## src/rtl/mul_sched_pkg.sv

```systemverilog
// mul_sched_pkg: shared widths, state encoding and timer sizing for mul_scheduler
package mul_sched_pkg;
    localparam int OPW = 8;
    localparam int PRODW = 16;
    localparam int MULOUTW = 17;
    typedef enum logic [2:0] {IDLE, LOAD_M, LOAD_Q, WAIT, RESP} state_e;
    function automatic int timer_w(input int timeout);
        return $clog2(timeout);
    endfunction
endpackage

```

## src/rtl/mul_scheduler_if.sv

```systemverilog
// mul_scheduler_if: request, response and multiplier-side buses of the scheduler
interface mul_scheduler_if
    import mul_sched_pkg::*;
#(
    parameter int NREQ = 2,
    parameter int IDW = 1
);
    logic [NREQ-1:0] req_valid;
    logic [NREQ-1:0] req_ready;
    logic [OPW*NREQ-1:0] req_a;
    logic [OPW*NREQ-1:0] req_b;
    logic rsp_valid;
    logic rsp_ready;
    logic [IDW-1:0] rsp_id;
    logic [PRODW-1:0] rsp_prod;
    logic rsp_err;
    logic mul_bgn;
    logic [OPW-1:0] mul_inbus;
    logic mul_done;
    logic [MULOUTW-1:0] mul_outbus;
    modport master (
        input req_valid, req_a, req_b, rsp_ready, mul_done, mul_outbus,
        output req_ready, rsp_valid, rsp_id, rsp_prod, rsp_err, mul_bgn, mul_inbus
    );
    modport slave (
        output req_valid, req_a, req_b, rsp_ready, mul_done, mul_outbus,
        input req_ready, rsp_valid, rsp_id, rsp_prod, rsp_err, mul_bgn, mul_inbus
    );
endinterface

```

## src/rtl/mul_scheduler_rr_arbiter.sv

```systemverilog
// rr_arbiter: combinational round-robin pick, searching upward from ptr_i+1 with wrap
module rr_arbiter #(
    parameter int NREQ = 2,
    parameter int IDW = 1
) (
    input  logic [NREQ-1:0] req_i,
    input  logic [IDW-1:0]  ptr_i,
    input  logic            en_i,
    output logic [NREQ-1:0] gnt_o,
    output logic [IDW-1:0]  idx_o
);
    logic [IDW-1:0] c;
    logic hit;
    always_comb begin
        gnt_o = '0;
        idx_o = '0;
        hit = 1'b0;
        c = '0;
        for (int k = 1; k <= NREQ; k++) begin
            c = IDW'((int'(ptr_i) + k) % NREQ);
            if (en_i && !hit && req_i[c]) begin
                gnt_o[c] = 1'b1;
                idx_o = c;
                hit = 1'b1;
            end
        end
    end
endmodule

```

## src/rtl/mul_scheduler.sv

```systemverilog
// mul_scheduler: round-robin sharing of one Booth multiplier; loads a then b,
// waits for a fresh done edge (or timeout) and returns the product with the requester id.
module mul_scheduler
    import mul_sched_pkg::*;
#(
    parameter int NREQ = 2,
    parameter int IDW = 1,
    parameter int TIMEOUT = 64
) (
    input  logic clk,
    input  logic rst,
    mul_scheduler_if.master bus,
    output logic busy
);
    localparam int TW = timer_w(TIMEOUT);
    localparam logic [2:0] S_IDLE = IDLE;
    localparam logic [2:0] S_LOAD_M = LOAD_M;
    localparam logic [2:0] S_LOAD_Q = LOAD_Q;
    localparam logic [2:0] S_WAIT = WAIT;
    localparam logic [2:0] S_RESP = RESP;

    logic [2:0] state_q, state_d;
    logic [IDW-1:0] ptr_q, ptr_d, id_q, id_d, win;
    logic [OPW-1:0] a_q, a_d, b_q, b_d;
    logic [PRODW-1:0] prod_q, prod_d;
    logic err_q, err_d, done_q;
    logic [TW-1:0] timer_q, timer_d;
    logic [NREQ-1:0] gnt;
    logic done_rise, timeout;

    rr_arbiter #(.NREQ(NREQ), .IDW(IDW)) u_arb (
        .req_i(bus.req_valid),
        .ptr_i(ptr_q),
        .en_i(state_q == S_IDLE && !rst),
        .gnt_o(gnt),
        .idx_o(win)
    );

    // A done level left over from an earlier operation must not count as completion
    assign done_rise = bus.mul_done && !done_q;
    assign timeout = timer_q == TW'(TIMEOUT - 1);

    always_comb begin
        state_d = state_q;
        ptr_d = ptr_q;
        id_d = id_q;
        a_d = a_q;
        b_d = b_q;
        prod_d = prod_q;
        err_d = err_q;
        timer_d = state_q == S_WAIT ? timer_q + 1'b1 : '0;
        case (state_q)
            S_IDLE: if (|gnt) begin
                state_d = S_LOAD_M;
                ptr_d = win;
                id_d = win;
                a_d = bus.req_a[OPW*win +: OPW];
                b_d = bus.req_b[OPW*win +: OPW];
            end
            S_LOAD_M: state_d = S_LOAD_Q;
            S_LOAD_Q: state_d = S_WAIT;
            S_WAIT: if (done_rise || timeout) begin
                state_d = S_RESP;
                prod_d = done_rise ? bus.mul_outbus[PRODW-1:0] : '0;
                err_d = !done_rise;
            end
            S_RESP: state_d = bus.rsp_ready ? S_IDLE : S_RESP;
            default: state_d = S_IDLE;
        endcase
    end

    always_ff @(posedge clk or posedge rst) begin
        if (rst) begin
            state_q <= S_IDLE;
            ptr_q <= IDW'(NREQ - 1);
            id_q <= '0;
            a_q <= '0;
            b_q <= '0;
            prod_q <= '0;
            err_q <= 1'b0;
            timer_q <= '0;
            done_q <= 1'b0;
        end else begin
            state_q <= state_d;
            ptr_q <= ptr_d;
            id_q <= id_d;
            a_q <= a_d;
            b_q <= b_d;
            prod_q <= prod_d;
            err_q <= err_d;
            timer_q <= timer_d;
            done_q <= bus.mul_done;
        end
    end

    assign bus.req_ready = gnt;
    assign bus.rsp_valid = state_q == S_RESP;
    assign bus.rsp_id = id_q;
    assign bus.rsp_prod = prod_q;
    assign bus.rsp_err = err_q;
    assign bus.mul_bgn = state_q == S_LOAD_M;
    assign bus.mul_inbus = state_q == S_LOAD_M ? a_q : state_q == S_LOAD_Q ? b_q : '0;
    assign busy = state_q != S_IDLE;
endmodule

```

## src/flat_wrapper.sv

```systemverilog
// flat-port wrapper written by rule: the top's interface ports become plain ports
module mul_scheduler_flat import mul_sched_pkg::*;
#(
    parameter int NREQ = 2,
    parameter int IDW = 1,
    parameter int TIMEOUT = 64
)
  (clk, rst, busy, bus_req_valid, bus_req_a, bus_req_b, bus_rsp_ready, bus_mul_done, bus_mul_outbus, bus_req_ready, bus_rsp_valid, bus_rsp_id, bus_rsp_prod, bus_rsp_err, bus_mul_bgn, bus_mul_inbus);
  mul_scheduler_if #(.NREQ(NREQ), .IDW(IDW)) bus_i ();
  input  logic clk;
  input  logic rst;
  output logic busy;
  input wire logic [$bits(bus_i.req_valid)-1:0] bus_req_valid;
  input wire logic [$bits(bus_i.req_a)-1:0] bus_req_a;
  input wire logic [$bits(bus_i.req_b)-1:0] bus_req_b;
  input wire logic [$bits(bus_i.rsp_ready)-1:0] bus_rsp_ready;
  input wire logic [$bits(bus_i.mul_done)-1:0] bus_mul_done;
  input wire logic [$bits(bus_i.mul_outbus)-1:0] bus_mul_outbus;
  output wire logic [$bits(bus_i.req_ready)-1:0] bus_req_ready;
  output wire logic [$bits(bus_i.rsp_valid)-1:0] bus_rsp_valid;
  output wire logic [$bits(bus_i.rsp_id)-1:0] bus_rsp_id;
  output wire logic [$bits(bus_i.rsp_prod)-1:0] bus_rsp_prod;
  output wire logic [$bits(bus_i.rsp_err)-1:0] bus_rsp_err;
  output wire logic [$bits(bus_i.mul_bgn)-1:0] bus_mul_bgn;
  output wire logic [$bits(bus_i.mul_inbus)-1:0] bus_mul_inbus;
  assign bus_i.req_valid = bus_req_valid;
  assign bus_i.req_a = bus_req_a;
  assign bus_i.req_b = bus_req_b;
  assign bus_i.rsp_ready = bus_rsp_ready;
  assign bus_i.mul_done = bus_mul_done;
  assign bus_i.mul_outbus = bus_mul_outbus;
  assign bus_req_ready = bus_i.req_ready;
  assign bus_rsp_valid = bus_i.rsp_valid;
  assign bus_rsp_id = bus_i.rsp_id;
  assign bus_rsp_prod = bus_i.rsp_prod;
  assign bus_rsp_err = bus_i.rsp_err;
  assign bus_mul_bgn = bus_i.mul_bgn;
  assign bus_mul_inbus = bus_i.mul_inbus;
  mul_scheduler #(.NREQ(NREQ), .IDW(IDW), .TIMEOUT(TIMEOUT)) u_core (.clk(clk), .rst(rst), .bus(bus_i), .busy(busy));
endmodule
```

## config.mk

```make
export PLATFORM = ihp-sg13g2
export DESIGN_NAME = mul_scheduler_flat
export DESIGN_NICKNAME = d
export VERILOG_FILES = /design/src/rtl/mul_sched_pkg.sv /design/src/rtl/mul_scheduler_if.sv /design/src/rtl/mul_scheduler_rr_arbiter.sv /design/src/rtl/mul_scheduler.sv /design/src/flat_wrapper.sv
export SDC_FILE = /design/constraint.sdc
export NUM_CORES = 1
export LEC_CHECK = 0
export BUFFER_PORTS_ARGS = -buffer_cell sg13g2_buf_1
export CORE_UTILIZATION = 50
export DETAILED_ROUTE_END_ITERATION = 6
export PLACE_DENSITY = 0.81
export SYNTH_ARGS = -nofsm -noshare
export SYNTH_HDL_FRONTEND = slang
export SYNTH_SLANG_ARGS = --single-unit
```

## constraint.sdc

```tcl
create_clock -name clk -period 1.7 [get_ports clk]
set_input_delay 0.34 -clock clk [delete_from_list [all_inputs] [get_ports clk]]
set_output_delay 0.34 -clock clk [all_outputs]
set_load 0.02 [all_outputs]
```

==> impl_metrics.json, run 1 <==
{
  "cts_tree": "built",
  "crit_fanout": 7,
  "first_global_vias": 1759,
  "dieArea_mm2": 0.0151,
  "placed_area_mm2": 0.00446,
  "clk_latency_ns": 0.23,
  "rows": 22,
  "ys_seq_area_frac": 0.573,
  "finalWirelength_mm": 7.47,
  "drtIter0Drc": 70,
  "post-route-drc-count": 0,
  "fin_nets": 353,
  "layout_commonest_cell": "buf_1",
  "nWellTaps": 0,
  "grt_start_max_net_pins": 9,
  "cts_max_level": 3,
  "drv_slew": 0,
  "via_per_inst": 5.48,
  "outcome": "complete, no violations",
  "ir_drop_v": 0.00632,
  "fmax_ghz": 0.647,
  "finalWeightedCongestion": 0.530,
  "post_cts_resized": 0,
  "final.period_utilization": 0.909,
  "port_buffers": 84,
  "cts_num_sinks": 45,
  "layout_common_cells": "buf_1 (101), dfrbpq_1 (45), mux2_1 (20), nand2_1 (19), nor2_1 (19)",
  "required_ns": 1.36,
  "slew_headroom": 0.891,
  "numCtsBuffers": 9,
  "num_vias": 1639,
  "clk_pin_slew_ns": 0.04,
  "drt_first_pass_iters": 4,
  "antenna_found_initial": 0,
  "synth_area_mm2": 0.00385,
  "setup_violations": 0,
  "hold_viol": 0,
  "cap_violations": 0,
  "start_kind": "register",
  "tns_ns": 0,
  "die_w_um": 123,
  "syn_nets": 251,
  "pin_count": 86,
  "tightest_slew_ns": 0.274,
  "dpl.hpwl_mm": 6.05,
  "syn_inst": 196,
  "drv_fanout": 0,
  "grt_pass1_wl_mm": 11.7,
  "rsz0062_at_grt": "false",
  "diodes": 0,
  "drive_above_1_share": 0.0502,
  "initial_utilization": 0.529,
  "cts_setup_buffers": 0,
  "hold_buffers": 0,
  "ys_types": 26,
  "power_density_mw_per_mm2": 764,
  "period_minus_slack_ns": 1.55,
  "area_growth_syn_to_layout_pct": 19.9,
  "stdcell_area_mm2": 0.00461,
  "ant_nets": 0,
  "wl_per_cell_um": 25.0,
  "clockBufferDepth": 2,
  "dp.cells": 287,
  "min_path_type": "input pin to register",
  "clock_skew_ns": 0.00440,
  "critical_path_arrival_ns": 1.21,
  "yosysWarnings": 1,
  "grt_remaining_overflow": 0,
  "critPathCaptureType": "output pin",
  "cts_root_buf": "buf_4",
  "criticalPathCategory": "register to output pin",
  "instances_no_fill": 299,
  "die_h_um": 123,
  "core_area_mm2": 0.00726,
  "postSynthAreaPerCell_um2": 19.6,
  "ys_ff_latch": 45,
  "track_usage": 0.0690,
  "leakage_nw": 189
}
[through the flow]
step	worst slack, ns	utilization	power, mW	hold slack, ns
2_1_floorplan	0.367	-	2.80	0.280
3_3_place_gp	0.314	0.614	3.08	0.296
3_5_place_dp	0.291	0.614	3.12	0.300
4_1_cts	0.104	0.634	3.55	0.206
5_1_grt	0.0714	0.635	3.71	0.195
6_report	0.154	0.635	3.53	0.209
[cell type report]
cell class | count | area [um^2]
multi-input cells | 135 | 1500
clock inverters | 3 | 16.3
repair buffers | 101 | 733
flip-flops and latches | 45 | 2200
clock buffers | 9 | 131
inverters | 6 | 32.7
fillers | 373 | 2650
[worst max-delay path, cell delays in order, from the launching register on]
cell	delay (ns)
dfrbpq_1	0.24
nor4_2	0.29
and3_1	0.29
buf_1	0.16
[kinds of logic after synthesis]
| logic type | synth area share |
|---|---|
| and+or+nand+nor | 0.166 |
| DFF | 0.573 |
| AOI/OAI and AO/OA | 0.108 |
| muxes | 0.0944 |
| buffers and inverters | 0.0401 |
| xor gates and xnor gates | 0.0189 |
[path summary, 6_finish.rpt]
check,end,depth (start not counted),slack [ns],from
max,bus_req_ready[0],3,0.15,u_core.state_q[1]
min,u_core.done_q,1,0.21,bus_mul_done
max reg2reg,u_core.bus.rsp_prod[14],6,0.41,u_core.state_q[1]
min reg2reg,u_core.bus.rsp_prod[15],1,0.31,u_core.bus.rsp_prod[15]
max in group asynchronous,u_core.timer_q[5],4,0.80,rst
min in group asynchronous,u_core.state_q[0],2,0.43,rst
[layer usage]
layer   GRT usage  vias up  routed length (um)
Metal1          -      905                   -
Metal2      0.203      722                4710
Metal3     0.0881       12                2740
Metal4          0        0                  26
Metal5          0        -                   0
[power by group]
part / internal (mW) / switching, mW
combinational: 0.411 / 0.523
clock: 0.200 / 0.226
sequential: 2.01 / 0.158
total: 2.62 / 0.908
[sequential cells by signal (all words and copies together), names as in the netlist, 3 cells and up]
name	cells
u_core.timer_q	6
u_core.a_q	8
u_core.state_q	3
u_core.b_q	8
u_core.bus.rsp_prod	16
[Yosys cell counts]
cell type / number / area [um^2]
o21ai_1: 3 / 27.2
nor3_1: 3 / 27.2
nand2_1: 19 / 138
nand2b_2: 1 / 14.5
nand2b_1: 4 / 36.3
a22oi_1: 15 / 163
xnor2_1: 3 / 43.5
nor4_2: 1 / 21.8
and2_1: 17 / 154
buf_16: 1 / 45.4
xor2_1: 2 / 29.0
and3_1: 3 / 38.1
dfrbpq_1: 45 / 2200
a21o_1: 17 / 216
buf_4: 1 / 14.5
nor2_1: 21 / 152
buf_2: 2 / 18.1
inv_1: 6 / 32.7
or2_2: 1 / 10.9
nand3_1: 1 / 9.07
nand3b_1: 1 / 12.7
a21oi_1: 1 / 9.07
buf_1: 6 / 43.5
nand4_1: 1 / 10.9
nor2_2: 1 / 10.9
mux2_1: 20 / 363
Note: power is estimated with default switching activity, not from simulation.
==> run 2: changes to the inputs <==
--- a/config.mk
+++ b/config.mk
@@ -8,6 +8,7 @@
 export BUFFER_PORTS_ARGS = -buffer_cell sg13g2_buf_1
 export CORE_UTILIZATION = 50
 export DETAILED_ROUTE_END_ITERATION = 6
+export GPL_TIMING_DRIVEN = 0
 export PLACE_DENSITY = 0.81
 export SYNTH_ARGS = -nofsm -noshare
 export SYNTH_HDL_FRONTEND = slang
==> run 2 against run 1 <==
Sequential share of layout area fell by 1.1 points. Critical path depth rose by 2. Clock skew increased by 0.0011 ns. Die area is the same. Flip-flop and latch count stayed put. Setup slack got worse by 0.057 ns. Maximum frequency fell by 3.5%. Design area rose by 2.4%. Non-clock buffer count up 9.
==> impl_metrics.json, run 2 (same netlist as run 1, synthesis figures left out) <==
{
  "drive_above_1_share": 0.0584,
  "die_w_um": 123,
  "clk_pin_slew_ns": 0.04,
  "tightest_slew_ns": 0.392,
  "power_density_mw_per_mm2": 754,
  "criticalPathCategory": "register to output pin",
  "fin_nets": 362,
  "slowest_delay_ns": 0.33,
  "cts_max_level": 3,
  "pin_count": 86,
  "grt_remaining_overflow": 0,
  "ir_drop_v": 0.00571,
  "cts_num_sinks": 45,
  "period_minus_slack_ns": 1.60,
  "min_path_type": "input pin to register",
  "cp_slowest_cell": "nor2_1",
  "placed_area_mm2": 0.00454,
  "clock_skew_ns": 0.00553,
  "fillers": 383,
  "dpl.hpwl_mm": 6.31,
  "outcome": "complete, no violations",
  "drv_fanout": 0,
  "clockBufferDepth": 2,
  "critPathCaptureType": "output pin",
  "cts_tree": "built",
  "setup_violations": 0,
  "via_per_inst": 5.38,
  "cts_root_buf": "buf_4",
  "slew_headroom": 0.844,
  "drtIter0Drc": 74,
  "finalWeightedCongestion": 0.530,
  "num_vias": 1658,
  "grt_pass1_wl_mm": 11.8,
  "first_global_vias": 1808,
  "cp_cell_sequence": "inv_1, nor2_1, a22oi_1, nor2_1, buf_1",
  "worstPathBufferInverterCount": 2,
  "dieArea_mm2": 0.0151,
  "track_usage": 0.0697,
  "final.period_utilization": 0.943,
  "reg2reg_slack_ns": 0.28,
  "required_ns": 1.36,
  "cap_violations": 0,
  "wl_per_cell_um": 25.1,
  "cp_common_cell": "nor2_1",
  "nWellTaps": 0,
  "numCtsBuffers": 9,
  "seq_area_mm2": 0.00220,
  "antenna_found_initial": 0,
  "largest_register_ffs": 16,
  "rows": 22,
  "crit_fanout": 8,
  "clk_latency_ns": 0.22,
  "core_area_mm2": 0.00726,
  "finalWirelength_mm": 7.73,
  "layout_common_cells": "buf_1 (106), dfrbpq_1 (45), nor2_1 (20), mux2_1 (20), nand2_1 (19)",
  "diodes": 0,
  "stdcell_area_mm2": 0.00472,
  "post-route-drc-count": 0,
  "drv_slew": 0,
  "critical_path_arrival_ns": 1.26,
  "layout_commonest_cell": "buf_1",
  "drt_first_pass_iters": 4,
  "start_kind": "register",
  "initial_utilization": 0.529,
  "hold_viol": 0,
  "cp_top_family": "simple AND/OR/NAND/NOR gates",
  "area_growth_syn_to_layout_pct": 22.8,
  "port_buffers": 84,
  "whs_ns": 0.222,
  "grt_start_max_net_pins": 11,
  "fmax_ghz": 0.624,
  "ant_nets": 0,
  "leakage_nw": 179,
  "die_h_um": 123,
  "multiInputGateArea_mm2": 0.00149
}
## run 2: changes by cell type in the layout (fill, tap and decap cells not counted)
| cell | change |
|---|---|
| buf_4 | +1 |
| nor2_2 | -1 |
| buf_1 | +5 |
| buf_16 | +1 |
| buf_2 | +2 |
| nor2_1 | +1 |
## run 2: path summary, 6_finish.rpt
kind,start,end,cells after the start
max,u_core.state_q[0],bus_mul_inbus[6],5
min,bus_mul_done,u_core.done_q,1
max reg2reg,u_core.timer_q[0],u_core.bus.rsp_prod[5],7
min reg2reg,u_core.bus.rsp_prod[3],u_core.bus.rsp_prod[3],1
max in group asynchronous,rst,u_core.b_q[7],4
min in group asynchronous,rst,u_core.bus.rsp_prod[8],3
## run 2: final cells by class
cell class	count	area share
clock inverters	3	0.00346
repair buffers	100	0.154
plain buffers	10	0.0257
inverters	6	0.00692
multi-input cells	135	0.316
clock buffers	9	0.0277
flip-flops and latches	45	0.467
## run 2: per-layer routing
| metal | share of wire | wire (um) | track usage |
|---|---|---|---|
| Metal5 | 0 | 0 | 0 |
| Metal4 | 0.0056 | 43 | 0 |
| Metal3 | 0.37 | 2840 | 0.0934 |
| Metal2 | 0.63 | 4840 | 0.199 |
## run 2: per-stage QoR
| stage | TNS (ns) | setup WS (ns) | total power, mW | instances | util |
|---|---|---|---|---|---|
| 3_5_place_dp | 0 | 0.162 | 3.17 | 292 | 0.625 |
| 3_3_place_gp | -0.964 | -0.0259 | 3.10 | 280 | 0.613 |
| 5_1_grt | -0.00671 | -0.00671 | 3.74 | 308 | 0.650 |
| 2_1_floorplan | 0 | 0.367 | 2.80 | 196 | - |
| 6_report | 0 | 0.0975 | 3.56 | 308 | 0.650 |
| 4_1_cts | 0 | 0.0473 | 3.58 | 304 | 0.646 |
## run 2: timing repair
action / 4_1_cts / 5_1_grt
resized for setup: 0 / 1
setup buffers: 0 / 3
setup endpoints to repair: 0 / 7
hold buffers: 0 / 0
## run 2: where the power goes
part           internal, mW  switching, mW
logic                 0.437          0.532
clock network         0.200          0.218
registers              2.01          0.164
total                  2.64          0.914
